### config.mk
export PLATFORM = asap7
export DESIGN_NAME = trig_sched
export DESIGN_NICKNAME = d
export VERILOG_FILES = /design/src/rtl/trig_sched_pkg.sv /design/src/rtl/counter.sv /design/src/rtl/trig_sched.sv
export SDC_FILE = /design/constraint.sdc
export NUM_CORES = 1
export LEC_CHECK = 0
export BUFFER_PORTS_ARGS = -buffer_cell BUFx2_ASAP7_75t_R
export CORE_MARGIN = 1.2
export CORE_UTILIZATION = 65
export CORNER = BC
export CTS_BUF_LIST = BUFx8_ASAP7_75t_R
export DETAILED_ROUTE_END_ITERATION = 16
export GPL_TIMING_DRIVEN = 1
export PLACE_DENSITY_LB_ADDON = 0.25
export SLEW_MARGIN = 20
export SYNTH_ARGS = -nofsm -noshare
export SYNTH_HDL_FRONTEND = slang
export SYNTH_SLANG_ARGS = --single-unit
### constraint.sdc
# times in ps, capacitances in fF
create_clock -name clk -period 760 [get_ports clk]
set_input_delay 152 -clock clk [delete_from_list [all_inputs] [get_ports clk]]
set_output_delay 152 -clock clk [all_outputs]
set_load 1 [all_outputs]
### src/rtl/trig_sched_pkg.sv
// Shared types, widths and the round-robin pick used by the trig_sched event scheduler.
package trig_sched_pkg;

    localparam int WIDTH_DEF = 8;
    localparam int NCH_DEF   = 4;
    localparam int CHW       = $clog2(NCH_DEF);
    localparam int TAPW      = $clog2(WIDTH_DEF);
    localparam int NSLOT     = 1 << CHW;
    localparam int TSLOT     = 1 << TAPW;

    typedef enum logic {IDLE, OFFER} state_t;

    typedef struct packed {
        logic [TAPW-1:0] tap;
        logic            en;
    } chan_cfg_t;

    // First requester at or after ptr, wrapping; slots beyond NCH are always zero.
    function automatic logic [CHW-1:0] rr_pick(input logic [NSLOT-1:0] req,
                                               input logic [CHW-1:0]   ptr);
        logic [CHW-1:0] idx;
        rr_pick = ptr;
        for (int i = NSLOT - 1; i >= 0; i--) begin
            idx = ptr + CHW'(i);
            if (req[idx]) rr_pick = idx;
        end
    endfunction

endpackage

### src/rtl/counter.sv
// Free-running timebase; trig_out[k] pulses for one cycle every 2^(k+1) enabled cycles.
module counter #(
    parameter int WIDTH = 8
) (
    input  logic             clk,
    input  logic             n_rst,
    input  logic             n_en,
    output logic [WIDTH-1:0] count,
    output logic [WIDTH-1:0] trig_out
);

    always_ff @(posedge clk) begin
        if (!n_rst)
            count <= '0;
        else if (!n_en)
            count <= count + WIDTH'(1);
    end

    // Low bits all ones means the next enabled edge rolls bit k over.
    for (genvar k = 0; k < WIDTH; k++) begin : g_trig
        assign trig_out[k] = ~n_en & (&count[k:0]);
    end

endmodule

### src/rtl/trig_sched.sv
// Periodic event scheduler: per-channel taps on the counter timebase, pending flags, round-robin delivery.
// Optional TRIG_SCHED_OVERRUN_EN adds sticky per-channel overrun flags; otherwise ovr is tied to 0.
module trig_sched
    import trig_sched_pkg::*;
#(
    parameter int WIDTH = WIDTH_DEF,
    parameter int NCH   = NCH_DEF
) (
    input  logic             clk,
    input  logic             n_rst,
    input  logic             n_en,
    input  logic             cfg_we,
    input  logic [CHW-1:0]   cfg_ch,
    input  logic [TAPW-1:0]  cfg_tap,
    input  logic             cfg_en,
    output logic             ev_valid,
    output logic [CHW-1:0]   ev_ch,
    input  logic             ev_ready,
    output logic [NCH-1:0]   ovr,
    output logic [WIDTH-1:0] count
);

    logic [WIDTH-1:0] trig_out;
    logic [TSLOT-1:0] trig_ext;
    chan_cfg_t        cfg [NCH];
    logic [NCH-1:0]   pending, pending_n, hit, cfg_sel, cfg_clr, fire_clr, avail;
    logic [NSLOT-1:0] avail_pad;
    logic             fire;
    logic [CHW-1:0]   ptr_inc, rr_ptr, rr_ptr_n, ev_ch_n;
    logic             ev_valid_n;
    state_t           state, state_n;

    counter #(.WIDTH(WIDTH)) u_timebase (
        .clk      (clk),
        .n_rst    (n_rst),
        .n_en     (n_en),
        .count    (count),
        .trig_out (trig_out)
    );

    assign fire    = ev_valid & ev_ready;
    assign ptr_inc = (ev_ch == CHW'(NCH - 1)) ? '0 : ev_ch + CHW'(1);

    // Taps at or beyond WIDTH land in the zero padding and never fire.
    always_comb begin
        trig_ext              = '0;
        trig_ext[WIDTH-1:0]   = trig_out;
        avail_pad             = '0;
        for (int c = 0; c < NCH; c++) begin
            hit[c]      = cfg[c].en & trig_ext[cfg[c].tap];
            cfg_sel[c]  = cfg_we & (cfg_ch == CHW'(c));
            cfg_clr[c]  = cfg_sel[c] & ~cfg_en;
            fire_clr[c] = fire & (ev_ch == CHW'(c)) & ~hit[c];
        end
        avail                = pending & ~cfg_clr & ~fire_clr;
        pending_n            = (pending | hit) & ~cfg_clr & ~fire_clr;
        avail_pad[NCH-1:0]   = avail;
    end

    always_comb begin
        state_n    = state;
        ev_valid_n = ev_valid;
        ev_ch_n    = ev_ch;
        rr_ptr_n   = rr_ptr;
        case (state)
            IDLE: begin
                if (|avail) begin
                    state_n    = OFFER;
                    ev_valid_n = 1'b1;
                    ev_ch_n    = rr_pick(avail_pad, rr_ptr);
                end
            end
            OFFER: begin
                if (fire) begin
                    rr_ptr_n = ptr_inc;
                    if (|avail) begin
                        ev_ch_n = rr_pick(avail_pad, ptr_inc);
                    end else begin
                        state_n    = IDLE;
                        ev_valid_n = 1'b0;
                    end
                end
            end
            default: begin
                state_n    = IDLE;
                ev_valid_n = 1'b0;
            end
        endcase
    end

    always_ff @(posedge clk) begin
        if (!n_rst) begin
            state    <= IDLE;
            ev_valid <= 1'b0;
            ev_ch    <= '0;
            rr_ptr   <= '0;
            pending  <= '0;
            for (int c = 0; c < NCH; c++) cfg[c] <= '0;
        end else begin
            state    <= state_n;
            ev_valid <= ev_valid_n;
            ev_ch    <= ev_ch_n;
            rr_ptr   <= rr_ptr_n;
            pending  <= pending_n;
            for (int c = 0; c < NCH; c++) begin
                if (cfg_sel[c]) cfg[c] <= '{tap: cfg_tap, en: cfg_en};
            end
        end
    end

`ifdef TRIG_SCHED_OVERRUN_EN
    logic [NCH-1:0] ovr_q, ovr_set;

    // A re-hit on the channel being accepted this cycle is a fresh event, not an overrun.
    always_comb begin
        for (int c = 0; c < NCH; c++)
            ovr_set[c] = hit[c] & pending[c] & ~(fire & (ev_ch == CHW'(c)));
    end

    always_ff @(posedge clk) begin
        if (!n_rst)
            ovr_q <= '0;
        else
            ovr_q <= (ovr_q | ovr_set) & ~cfg_sel;
    end

    assign ovr = ovr_q;
`else
    assign ovr = '0;
`endif

endmodule

== Yosys cells after proc, flatten, opt, wreduce, memory -nomap -nowiden ==
Memory sizes are Yosys's and may differ from the RTL's.
Cells that the tools add are included.
Operators by class
  bitwise operators: 47
  order comparisons: 12
  equality and inequality tests: 10
  reduce and logical (&&, ||, !) cells: 13
  multiplexer cells: 61
  $add $sub $neg: 8
Operator list (count)
  $mux W1: 30
  $and A1 B1 Y1: 29
  $lt A2 B3 Y1 const B: 8
  $mux W2: 12
  $and A4 B4 Y4: 4
  $bmux W1 S2: 8
  $lt A3 B4 Y1 const B: 4
  $mux W4: 4
  $bmux W1 S3: 4
  $reduce_and A3 Y1: 3
  $add A2 B2 Y2 const B: 4
  $add A8 B1 Y8 const B: 1
  $eq A2 B2 Y1 const B: 4
  $not A4 Y4: 2
  $reduce_and A8 Y1: 1
  $not A1 Y1: 7
  $reduce_and A7 Y1: 1
  $add A2 B1 Y2 const B: 3
  $ne A2 B2 Y1 const B: 3
  $reduce_and A6 Y1: 1
  $reduce_and A5 Y1: 1
  $eq A2 B1 Y1 const B: 2
  $logic_not A2 Y1: 2
  $or A1 B1 Y1: 4
  other kinds (7): 9
Storage, ports and cells
  memories kept: 1
  RAM bits: 16
  register bits: 18
  output and inout bits: 15
  input bits: 11
  word-level logic and storage cells: 158
Memories
  cfg: words 4, width 4, read ports 4, clocked after memory_dff 0, wr ports 4, RTL line trig_sched.sv:25  | chan_cfg_t cfg [NCH];

== Depth between registers and ports, before layout ==
Gate-level depths: netlist (run 1).
  word-level depth: 18
  depth in mapped cells: 11
  depth with buffers taken out: 9

== Cells and area by module ==
A second synthesis (run 1) with hierarchy kept.
Second synthesis, totals
  cell total of the unflattened synthesis: 314
  area total of the unflattened synthesis: 36.596 sq um
By module, submodules not included
  trig_sched: cells an instance 265, times used 1, area each 31.012 sq um
  counter: cells an instance 49, times used 1, area each 5.584 sq um

== Least setup slack after synthesis (run 1) ==
No wires, ideal clock.
  path type: in2reg
  start point: in cfg_ch[0]
  end point: reg ev_ch[0]
  cell stages on the path: 11
  buffers on the path: 2
  path slack: 385.6 ps
  arrival: 359.4 ps
  data required time: 744.9 ps
  cells stage by stage: BUFx2 INVx1 AND4x1 BUFx2 OR3x4 OA211x2 OA31x2 OA21x2 OR4x1 AOI21x1 OA21x2
On the way
  longest elaborated chain between the ends: 15
Ends and longest elaborated chain
  start: declaration: RTL line trig_sched.sv:13  | input logic [CHW-1:0] cfg_ch,
  $eq A2 B1 Y1, or another cell as far along: RTL line trig_sched.sv:51  | cfg_sel[c] = cfg_we & (cfg_ch == CHW'(c));
  $and A1 B1 Y1: RTL line trig_sched.sv:51
  $and A1 B1 Y1: RTL line trig_sched.sv:52  | cfg_clr[c] = cfg_sel[c] & ~cfg_en;
  $not A4 Y4 (*): RTL line trig_sched.sv:55  | avail = pending & ~cfg_clr & ~fire_clr;
  $and A4 B4 Y4 (*) (2 in a row): RTL line trig_sched.sv:55
  $bmux W1 S2: RTL line trig_sched_pkg.sv:25  | if (req[idx]) rr_pick = idx;
  $mux W1 (not written as such): RTL line trig_sched_pkg.sv:25
  $mux W2 (4 in a row): RTL line trig_sched_pkg.sv:25
  $mux W2: RTL line trig_sched.sv:76  | if (|avail) begin
  $mux W2: RTL line trig_sched.sv:74  | if (fire) begin
  $pmux W2 S2: RTL line trig_sched.sv:65  | case (state)
  end signal: assignment: RTL line trig_sched.sv:102  | ev_ch <= ev_ch_n;
  end: declaration: RTL line trig_sched.sv:17  | output logic [CHW-1:0] ev_ch,
Every way passes the cells marked *; elsewhere a longest branch is shown, timed or not. The select of a mux whose other input is x is not followed.
A chain may end at the register's enable or synchronous reset.

== Worst setup path after layout (run 1) ==
  start point: in n_en
  end point: reg ev_ch[0]
On the way
  longest elaborated chain between the ends: 18
Ends and longest elaborated chain
  start: declaration: RTL line trig_sched.sv:11  | input logic n_en,
  $not A1 Y1 (*): RTL line counter.sv:21  | assign trig_out[k] = ~n_en & (&count[k:0]);
  $and A1 B1 Y1: RTL line counter.sv:21
  $bmux W1 S3: RTL line trig_sched.sv:50  | hit[c] = cfg[c].en & trig_ext[cfg[c].tap];
  $mux W1 (not written as such): RTL line trig_sched.sv:50
  $and A1 B1 Y1: RTL line trig_sched.sv:50
  $not A1 Y1: RTL line trig_sched.sv:53  | fire_clr[c] = fire & (ev_ch == CHW'(c)) & ~hit[c];
  $and A1 B1 Y1: RTL line trig_sched.sv:53
  $not A4 Y4 (*): RTL line trig_sched.sv:55
  $and A4 B4 Y4 (*): RTL line trig_sched.sv:55
  $bmux W1 S2: RTL line trig_sched_pkg.sv:25
  $mux W1 (not written as such): RTL line trig_sched_pkg.sv:25
  $mux W2 (4 in a row): RTL line trig_sched_pkg.sv:25
  $mux W2: RTL line trig_sched.sv:76
  $mux W2: RTL line trig_sched.sv:74
  $pmux W2 S2: RTL line trig_sched.sv:65
Marks and branches as above.

==> results.toml, run 1 <==
[die]
start_util_pct = 68.97
die_width_um = 9.769
ios = 26
core_um2 = 51.18
rows = 26
dieArea_um2 = 95.43
die_h_um = 9.769

[logic_synthesis]
synth_comb_area_leader = "compound AO/OA/AOI/OAI gates"
ys_warn_count = 1
yosysTopAreaCellShare_pct = 28.09
yosys.area_share.adder_pct = 0
syn_avg_cell_area_um2 = 0.1256
synth_area_leader_cell = "DFFHQNx1"
synth.distinct_cells = 39
synth-main-ff-cell = "DFFHQNx1"
yosys.area_share.simple_pct = 22.97
synth-seq-cells = 34
synth-xor-area-share_pct = 2.726
syn_inst = 281
yosys-top-cells-area = "DFFHQNx1 28%, OA211x2 9.3%, OA21x2 6.7%, NAND2x1 5.0%, OA31x2 5.0%"
netlist_area_um2 = 35.30
async_flop_share_pct = 0
synth_compound_area_share_pct = 36.56
ys_seq_area_share_pct = 28.09

[timing]
max_slew_margin_pct = 70.49
finalHoldViolations = 0
finalSetupViolations = 0
fmax_mhz = 2763
rsz0062_at_grt = "no"
tns_ps = 0
fin_skew_ps = 2.128
final_max_slew_viol_count = 0
finalCritPeriodShare_pct = 47.62
fin_crit_ps = 361.9
worstMarginPinSlew_ps = 94.42

[routing]
wl_m4_um = 43
wire_per_inst_um = 1.847
final_antenna_net_count = 0
drt-m2-wl_um = 244
wl_um = 639
drc = 0
wl_m3_um = 325
drt_iter0_drc = 57
viasPerCell = 7.373
drt_pre_antenna_iters = 4
num_vias = 2551

[place]
dp_hpwl_um = 490.2
placed_cells = 338
routabilityCongestion = 0.5870
numPortBuffers = 21

[setup_path]
cpLargestDelayFamily = "simple AND/OR/NAND/NOR gates"
timing.rr.start = "ev_ch[0]"
cp-start-kind = "input pin"
critPathBufInv = 1
crit_path_end_kind = "flip-flop"
worstSetupEndpoint = "ev_ch[0]"
critPathMaxFanout = 8
slowest_delay_ps = 36
reg2reg_slack_ps = 428
crit_path_start = "n_en"
crit_type = "input pin to flip-flop"
reg2reg_to = "ev_ch[0]"
worst_r2r_path_depth = 9
worstPathRequired_ps = 789
cp.arrival_ps = 391
slowest_stage = "OR3x4"
crit_cells = 10
path_cells = "BUFx2 > OR4x1 > NOR2x1 > AO221x2 > AND4x2 > OR3x4 > OA21x2 > OR4x1 > AOI21x1 > OA21x2"

[cells_and_area]
diodes = 0
nets = 304
stdcell_count = 346
fill_cells = 270
area_growth_pct = 7.353
drive_gt1_share_pct = 44.22

[cts]
cts_num_sinks = 34
postCtsSetupRepairBufs = 0
path_clk_slew_ps = 11
clock_path_buffers = 2
cts_hold_buffers = 0
cts-resized-gates = 0
htree_levels = 2
clkLatencyLatePin_ps = 36
cts_tree = "done"
cts_made_buffers = 5
cts-root-buf = "BUFx8"

[hold_path]
hold_path.class = "flip-flop to flip-flop"

[global_routing]
gr-usage-m3_pct = 17.37
grt_pass1_vias = 2395
top_usage_layer = "M2"
m2_usage_pct = 17.55
grt_pass1_wl_mm = 1.069
gr-usage-m4_pct = 2.082
grt_max_degree = 32
overflow = 0
track_usage_pct = 8.289

[power_and_ir_drop]
power_density_nw_per_um2 = 4218
ir_drop_mv = 1.366
leakage_nw = 24.71

[outcome]
outcome = "finished clean"

[job]
drv_cap = 0
[metrics by stage]
step	instance area, um2	worst slack (ps)	power [mW]	hold slack (ps)	util (%)
CTS	37.89	400.8	0.1597	41.71	74.05
floorplan	35.43	385.6	0.09712	39.10	-
global route	37.89	395.5	0.1632	43.88	74.05
finish	37.89	398.1	0.1598	41.58	74.05
global placement	36.74	362.4	0.1005	40.70	71.79
detailed placement	36.74	357.7	0.1008	40.67	71.79
[placed cells by master, fill, tap and decap left out]
master / instances
BUFx8: 6
XOR2x2: 2
OA31x2: 8
OR4x1: 5
BUFx2: 21
OR4x2: 1
AO22x1: 2
NOR2x1: 9
INVx1: 37
AO221x2: 4
OAI21x1: 4
AOI221x1: 1
OR2x2: 6
AND2x2: 13
XNOR2x2: 4
AOI211x1: 7
NAND3x1: 1
INVx2: 2
OR3x4: 2
AOI21x1: 8
OA21x2: 23
OR2x4: 1
AO32x1: 2
AND4x1: 3
OR3x2: 2
AND3x1: 8
TIELOx1: 4
NOR2x2: 1
AO31x2: 3
OA211x2: 28
AND4x2: 3
NOR3x1: 3
OR5x1: 1
OR3x1: 5
AO21x1: 10
NAND2x1: 20
DFFHQNx1: 34
[worst min path at each step]
| stage | from | end | slack, ps | depth (start not counted) |
|---|---|---|---|---|
| 2_1_floorplan | cfg[1][0] | cfg[1][0] | 39 | 1 |
| 3_3_place_gp | cfg[1][0] | cfg[1][0] | 41 | 1 |
| 3_5_place_dp | cfg[0][0] | cfg[0][0] | 41 | 1 |
| 4_1_cts | cfg[0][0] | cfg[0][0] | 42 | 1 |
| 5_1_grt | cfg[0][0] | cfg[0][0] | 44 | 1 |
| 6_report | cfg[0][0] | cfg[0][0] | 42 | 1 |
[synthesized netlist by cell type (6+ instances only)]
| cell type | instances |
|---|---|
| BUFx2 | 13 |
| AOI211x1 | 7 |
| AND3x1 | 8 |
| AOI21x1 | 8 |
| OR2x2 | 6 |
| OA21x2 | 23 |
| NOR2x1 | 9 |
| AND2x2 | 13 |
| AO21x1 | 10 |
| OA211x2 | 28 |
| INVx1 | 36 |
| DFFHQNx1 | 34 |
| OA31x2 | 8 |
| NAND2x1 | 20 |
[state kept, by name, summed over array words and instances, names as in the netlist]
register / flops
cfg: 16
ev_ch: 2
ev_valid: 1
pending: 4
rr_ptr: 2
state: 1
u_timebase.count: 8
[metal layers]
layer	share of wire, %	vias up
M6	0	0
M1	-	1015
M5	4.1	0
M2	38	1383
M4	6.7	26
M3	51	127
M7	0	-
[cell families (layout without fill, tap and decap cells)]
logic type | after synthesis | after routing
AO/OA/AOI/OAI | 100 | 100
XOR/XNOR | 6 | 6
buffers and inverters | 56 | 66
flip-flops | 34 | 34
other | 1 | 4
AND/OR/NAND/NOR | 84 | 84
[cell type report]
| class | instances | area, um2 | share of cell area (%) |
|---|---|---|---|
| Sequential cell | 34 | 9.914 | 26.16 |
| Tie cell | 4 | 0.1750 | 0.4617 |
| Timing Repair Buffer | 21 | 1.531 | 4.040 |
| Multi-Input combinational cell | 190 | 21.97 | 57.98 |
| Clock inverter | 2 | 0.1021 | 0.2693 |
| Tap cell | 52 | 1.516 | 4.002 |
| Inverter | 37 | 1.633 | 4.309 |
| Clock buffer | 6 | 1.050 | 2.770 |
[where the power goes]
part | total, mW | leakage, nW | switching (mW) | internal, mW
Clock | 0.0608 | 0.962 | 0.0244 | 0.0363
Combinational | 0.0241 | 18.2 | 0.0121 | 0.0120
Sequential | 0.0749 | 5.57 | 0.00347 | 0.0715
Note: power is estimated with default switching activity, not from simulation.
==> run 2, diff against run 1 <==
--- a/config.mk
+++ b/config.mk
@@ -5,9 +5,10 @@
 export SDC_FILE = /design/constraint.sdc
 export NUM_CORES = 1
 export LEC_CHECK = 0
+export ABC_AREA = 1
 export BUFFER_PORTS_ARGS = -buffer_cell BUFx2_ASAP7_75t_R
 export CORE_MARGIN = 1.2
-export CORE_UTILIZATION = 65
+export CORE_UTILIZATION = 61
 export CORNER = BC
 export CTS_BUF_LIST = BUFx8_ASAP7_75t_R
 export DETAILED_ROUTE_END_ITERATION = 16
==> constraint.sdc (replaced) <==
# times in ps, capacitances in fF
create_clock -name clk -period 360 [get_ports clk]
set_input_delay 72 -clock clk [delete_from_list [all_inputs] [get_ports clk]]
set_output_delay 72 -clock clk [all_outputs]
set_load 1 [all_outputs]
==> run 2 against run 1 <==
  * Global-route usage increased by 0.22 points
  * Total power rose by 110%
  * Worst hold slack better by 3.3 ps
  * Sequential share of layout area fell by 1.6 points
  * Routed wire length grew 5.5%
  * Largest power group unchanged
==> results.toml, run 2 <==
[outcome]
outcome = "finished clean"

[setup_path]
slowest_delay_ps = 63
timing.rr.start = "u_timebase.count[1]"
crit_type = "flip-flop to flip-flop"
path_cells = "CKINVDCx12 > NAND2x2 > NOR2x2 > NAND2x2 > OAI21x1 > OAI21x1 > AOI21x1 > NAND2x2 > AOI21x1 > AO21x1 > AO21x1 > NAND2x1 > OAI21x1 > AOI21x1"
cp-start-kind = "flip-flop"
worstPathRequired_ps = 387
cp.arrival_ps = 337
critPathBufInv = 1
reg2reg_to = "ev_ch[1]"
worst_r2r_path_depth = 14
cpLargestDelayFamily = "compound AO/OA/AOI/OAI gates"
reg2reg_slack_ps = 51
crit_path_end_kind = "flip-flop"
slowest_stage = "DFFHQNx1"
critPathMaxFanout = 7

[cells_and_area]
mostFrequentLayoutCell = "INVx1"
utilization_pct = 69.54
largest_reg_flops = 16
drive_gt1_share_pct = 22.54
top_register = "cfg"
final_cell_mix = "53 x INVx1, 40 x NAND2x1, 34 x DFFHQNx1"
nets = 356
diodes = 0
fill_cells = 316
area_growth_pct = 10.34
reg.largest.list = "cfg: 16 flops, u_timebase.count: 8 flops, pending: 4 flops"

[power_and_ir_drop]
ir_drop_mv = 2.636
leakage_nw = 25.71
power_density_nw_per_um2 = 8505

[cts]
cts_num_sinks = 34
clkLatencyLatePin_ps = 36
postCtsSetupRepairBufs = 0
cts_made_buffers = 5
cts_tree = "done"
htree_levels = 2
cts-root-buf = "BUFx8"
clock_path_buffers = 2
cts_hold_buffers = 0
path_clk_slew_ps = 12
cts-resized-gates = 0

[global_routing]
overflow = 0
grt_max_degree = 20
grt_pass1_vias = 2475
grt_pass1_wl_mm = 1.111
track_usage_pct = 8.506

[routing]
wl_m3_um = 324
drt-m2-wl_um = 261
num_vias = 2668
drc = 0
viasPerCell = 6.637
drt_iter0_drc = 56
wl_m4_um = 69
wire_per_inst_um = 1.677
final_antenna_net_count = 0
wl_um = 674
drt_pre_antenna_iters = 4

[logic_synthesis]
yosysTopAreaCellShare_pct = 27.13
ys_warn_count = 1
synth.most_common_cell = "INVx1"
syn_inst = 323
synthTopCellsByCount = "53 x INVx1, 40 x NAND2x1, 34 x DFFHQNx1"
ys_seq_area_share_pct = 27.13
syn_avg_cell_area_um2 = 0.1131
async_flop_share_pct = 0
yosys-top-cells-area = "DFFHQNx1 27%, AOI21x1 11%, NAND2x1 9.6%, OAI21x1 8.0%, NOR2x1 6.9%"
synth_area_leader_cell = "DFFHQNx1"
synth-seq-cells = 34
synth.distinct_cells = 26
synth-main-ff-cell = "DFFHQNx1"
netlist_area_um2 = 36.54

[timing]
rsz0062_at_grt = "no"
fin_skew_ps = 1.797
finalSetupViolations = 0
final_max_slew_viol_count = 0
fin_crit_ps = 309.5
worstMarginPinSlew_ps = 88.78
tns_ps = 0
fmax_mhz = 3231
max_slew_margin_pct = 72.26
finalHoldViolations = 0
finalCritPeriodShare_pct = 85.97

[hold_path]
min_path_cells = 2
hold_start = "u_timebase.count[6]"
min_to = "u_timebase.count[6]"
hold_path.class = "flip-flop to flip-flop"

[die]
start_util_pct = 63.03
dieArea_um2 = 102.8
die_h_um = 10.14
rows = 28
ios = 26
die_width_um = 10.14
core_um2 = 57.97

[place]
numPortBuffers = 21
routabilityCongestion = 0.5614
dp_hpwl_um = 530

[job]
drv_cap = 0
[run 2: report_power, final]
group,internal [mW],leakage (nW),switching (mW)
Combinational,0.0215,19.1,0.0308
Sequential,0.150,5.58,0.00740
Clock,0.0780,1.01,0.0553
Total,0.249,25.7,0.0934
[run 2: logic make-up after synthesis]
kind of cell / Yosys count / synth area share, %
other cells: 1 / 0.1197
buf+inv: 68 / 10.14
xor+xnor: 1 / 0.4389
compound gates: 111 / 34.72
flops: 34 / 27.13
simple gates: 108 / 27.45
[run 2: cell type report]
type / instances / area, um2 / share of cell area [%]
Clock inverter: 2 / 0.1458 / 0.3617
Clock buffer: 6 / 1.050 / 2.604
Inverter: 59 / 2.989 / 7.414
Timing Repair Buffer: 21 / 1.531 / 3.797
Tie cell: 4 / 0.1750 / 0.4340
Multi-Input combinational cell: 220 / 22.88 / 56.74
Sequential cell: 34 / 9.914 / 24.59
Tap cell: 56 / 1.633 / 4.051
[run 2: layer usage]
layer	part of all wire [%]	global-route usage [%]
M7	0	0
M6	0	0
M5	2.7	2.096
M4	10	2.137
M3	48	16.83
M2	39	20.00
[run 2: how the worst max path moves through the flow]
stage          endpoint  slack, ps                start  depth (start not counted)
5_1_grt        ev_ch[1]         40  u_timebase.count[1]                         14
2_1_floorplan  ev_ch[1]         61                 n_en                         14
3_5_place_dp   ev_ch[1]         18                 n_en                         15
3_3_place_gp   ev_ch[1]         21                 n_en                         15
4_1_cts        ev_ch[1]         54  u_timebase.count[1]                         14
6_report       ev_ch[1]         51  u_timebase.count[1]                         14
[run 2: worst min-delay path, stage by stage, from the launching register on]
cell      delay, ps
DFFHQNx1         39
NAND2x1           7
AND3x1           11
[run 2: metrics by stage]
stage	instance area, um2	setup WS [ps]	power (mW)	hold WS, ps	std cells
floorplan	36.67	60.91	0.2049	42.75	326
global placement	39.12	20.87	0.2133	44.58	394
detailed placement	39.12	18.24	0.2136	43.97	394
CTS	40.31	54.03	0.3431	44.88	402
global route	40.31	40.13	0.3502	45.71	402
finish	40.31	50.52	0.3429	44.91	402
==> run 3, diff against run 2 <==
--- a/config.mk
+++ b/config.mk
@@ -5,10 +5,9 @@
 export SDC_FILE = /design/constraint.sdc
 export NUM_CORES = 1
 export LEC_CHECK = 0
-export ABC_AREA = 1
 export BUFFER_PORTS_ARGS = -buffer_cell BUFx2_ASAP7_75t_R
 export CORE_MARGIN = 1.2
-export CORE_UTILIZATION = 61
+export CORE_UTILIZATION = 65
 export CORNER = BC
 export CTS_BUF_LIST = BUFx8_ASAP7_75t_R
 export DETAILED_ROUTE_END_ITERATION = 16
==> constraint.sdc (replaced) <==
# times in ps, capacitances in fF
create_clock -name clk -period 400 [get_ports clk]
set_input_delay 80 -clock clk [delete_from_list [all_inputs] [get_ports clk]]
set_output_delay 80 -clock clk [all_outputs]
set_load 1 [all_outputs]
==> run 3 against run 2 <==
  * Cell area down 5.5%
  * Worst hold slack worse by 3.9 ps
  * Register-to-register slack better by 66 ps
  * Die area down 7.2%
  * First-iteration DRC count down 7.1%
  * Total power down 10%
  * Clock skew up 0.19 ps
  * Sequential cell count unchanged
  * Utilization up 4.9 points
  * Setup slack better by 60 ps
  * Non-clock buffer count up 2
  * Largest cell class unchanged
  * Highest routed layer unchanged
==> results.toml, run 3 (same netlist as run 1, synthesis figures left out) <==
[die]
ios = 26
start_util_pct = 68.97
die_width_um = 9.769
dieArea_um2 = 95.43
rows = 26
core_um2 = 51.18
die_h_um = 9.769

[routing]
wl_m3_um = 330
drt_iter0_drc = 52
viasPerCell = 7.316
final_antenna_net_count = 0
drt-m2-wl_um = 231
drt_pre_antenna_iters = 4
num_vias = 2546
wl_um = 641
wire_per_inst_um = 1.842
drc = 0
wl_m4_um = 50

[setup_path]
timing.rr.start = "u_timebase.count[0]"
cp.arrival_ps = 317
cpLargestDelayFamily = "simple AND/OR/NAND/NOR gates"
path_cells = "BUFx2 > OR4x1 > NOR2x1 > AO221x2 > AND4x2 > OR3x4 > OA21x2 > OR4x1 > AOI21x1 > OA21x2"
critPathBufInv = 1
reg2reg_to = "ev_ch[0]"
critPathMaxFanout = 8
crit_type = "input pin to flip-flop"
slowest_stage = "AO221x2"
worstSetupEndpoint = "ev_ch[0]"
slowest_delay_ps = 35
crit_path_start = "n_en"
reg2reg_slack_ps = 116
worstPathRequired_ps = 428
cp-start-kind = "input pin"
crit_cells = 10
crit_path_end_kind = "flip-flop"
worst_r2r_path_depth = 9

[cts]
htree_levels = 2
postCtsSetupRepairBufs = 0
cts-root-buf = "BUFx8"
cts_hold_buffers = 0
cts_tree = "done"
cts_num_sinks = 34
clock_path_buffers = 2
clkLatencyLatePin_ps = 36
cts_made_buffers = 5
path_clk_slew_ps = 12
cts-resized-gates = 0

[place]
routabilityCongestion = 0.6161
dp_hpwl_um = 484
numPortBuffers = 21

[global_routing]
overflow = 0
track_usage_pct = 8.478
grt_pass1_wl_mm = 1.083
grt_max_degree = 32
grt_pass1_vias = 2394

[power_and_ir_drop]
ir_drop_mv = 2.838
leakage_nw = 25.02
power_density_nw_per_um2 = 8064

[hold_path]
hold_path.class = "flip-flop to flip-flop"

[cells_and_area]
reg.largest.list = "cfg: 16 flops, u_timebase.count: 8 flops, pending: 4 flops"
largest_reg_flops = 16
fill_cells = 272
multi_input_area_um2 = 21.97
drive_gt1_share_pct = 44.93
ff_latch_area_um2 = 9.914
top_register = "cfg"
diodes = 0
final_cell_mix = "36 x INVx1, 34 x DFFHQNx1, 28 x OA211x2"
mostFrequentLayoutCell = "INVx1"
utilization_pct = 74.47
area_growth_pct = 7.972
nets = 306

[timing]
fin_skew_ps = 1.985
fmax_mhz = 3458
finalHoldViolations = 0
fin_crit_ps = 289.1
max_slew_margin_pct = 74.46
worstMarginPinSlew_ps = 81.73
tns_ps = 0
finalCritPeriodShare_pct = 72.29
finalSetupViolations = 0
rsz0062_at_grt = "no"
final_max_slew_viol_count = 0

[outcome]
outcome = "finished clean"

[job]
drv_cap = 0
run 3: changes by cell type in the layout (fill, tap and decap cells not counted), sizes merged, moves of 8 or more:
cell and change:
OA211 +23, OA21 +8, AO22 -11, OA31 +8
NOR2 -21, OAI21 -21, INV -21, OR3 +9
NAND2 -23, AOI21 -25
run 3: per-stage QoR:
step,area [um2],power [mW],hold slack (ps),instances,setup WS [ps]
4_1_cts,38.11,0.3072,41.25,348,113.1
2_1_floorplan,35.43,0.1845,39.10,284,97.57
6_report,38.11,0.3073,40.96,348,110.9
3_5_place_dp,36.92,0.1913,40.92,340,69.74
5_1_grt,38.11,0.3137,43.41,348,106.6
3_3_place_gp,36.92,0.1910,40.67,340,73.26
run 3: where the power goes:
part / internal [mW] / total, mW / switching (mW)
Sequential: 0.136 / 0.142 / 0.00627
Clock: 0.0700 / 0.119 / 0.0492
Combinational: 0.0229 / 0.0462 / 0.0232
Total: 0.229 / 0.307 / 0.0787
run 3: worst min path at each step:
stage | start | to | slack, ps | cells past startpoint
final | cfg[1][0] | cfg[1][0] | 41 | 1
after global routing | cfg[1][0] | cfg[1][0] | 43 | 1
after CTS | cfg[1][0] | cfg[1][0] | 41 | 1
after detailed placement | cfg[1][0] | cfg[1][0] | 41 | 1
after global placement | cfg[1][0] | cfg[1][0] | 41 | 1
after floorplan | cfg[1][0] | cfg[1][0] | 39 | 1
run 3: worst reg2reg max path: stages (launching register included):
cell and delay, ps:
DFFHQNx1 49, OR4x1 37, NOR2x1 28, AO221x2 35
AND4x2 18, OR3x4 35, OA21x2 19, OR4x1 28
AOI21x1 9, OA21x2 17
run 3: metal layers:
| metal | up-vias | share of wire (%) | GRT usage [%] |
|---|---|---|---|
| M7 | - | 0 | 0 |
| M6 | 0 | 0 | 0 |
| M5 | 0 | 4.4 | 3.024 |
| M4 | 33 | 7.8 | 2.498 |
| M3 | 137 | 51 | 18.14 |
| M2 | 1357 | 36 | 17.27 |
| M1 | 1019 | - | - |
run 3: layout make-up:
| class | instances | area share [%] |
|---|---|---|
| inverters | 37 | 4.285 |
| multi-input cells | 190 | 57.65 |
| clock inverters | 2 | 0.3826 |
| repair buffers | 23 | 4.476 |
| well taps | 52 | 3.979 |
| tie cells | 4 | 0.4591 |
| flip-flops and latches | 34 | 26.01 |
| clock buffers | 6 | 2.754 |
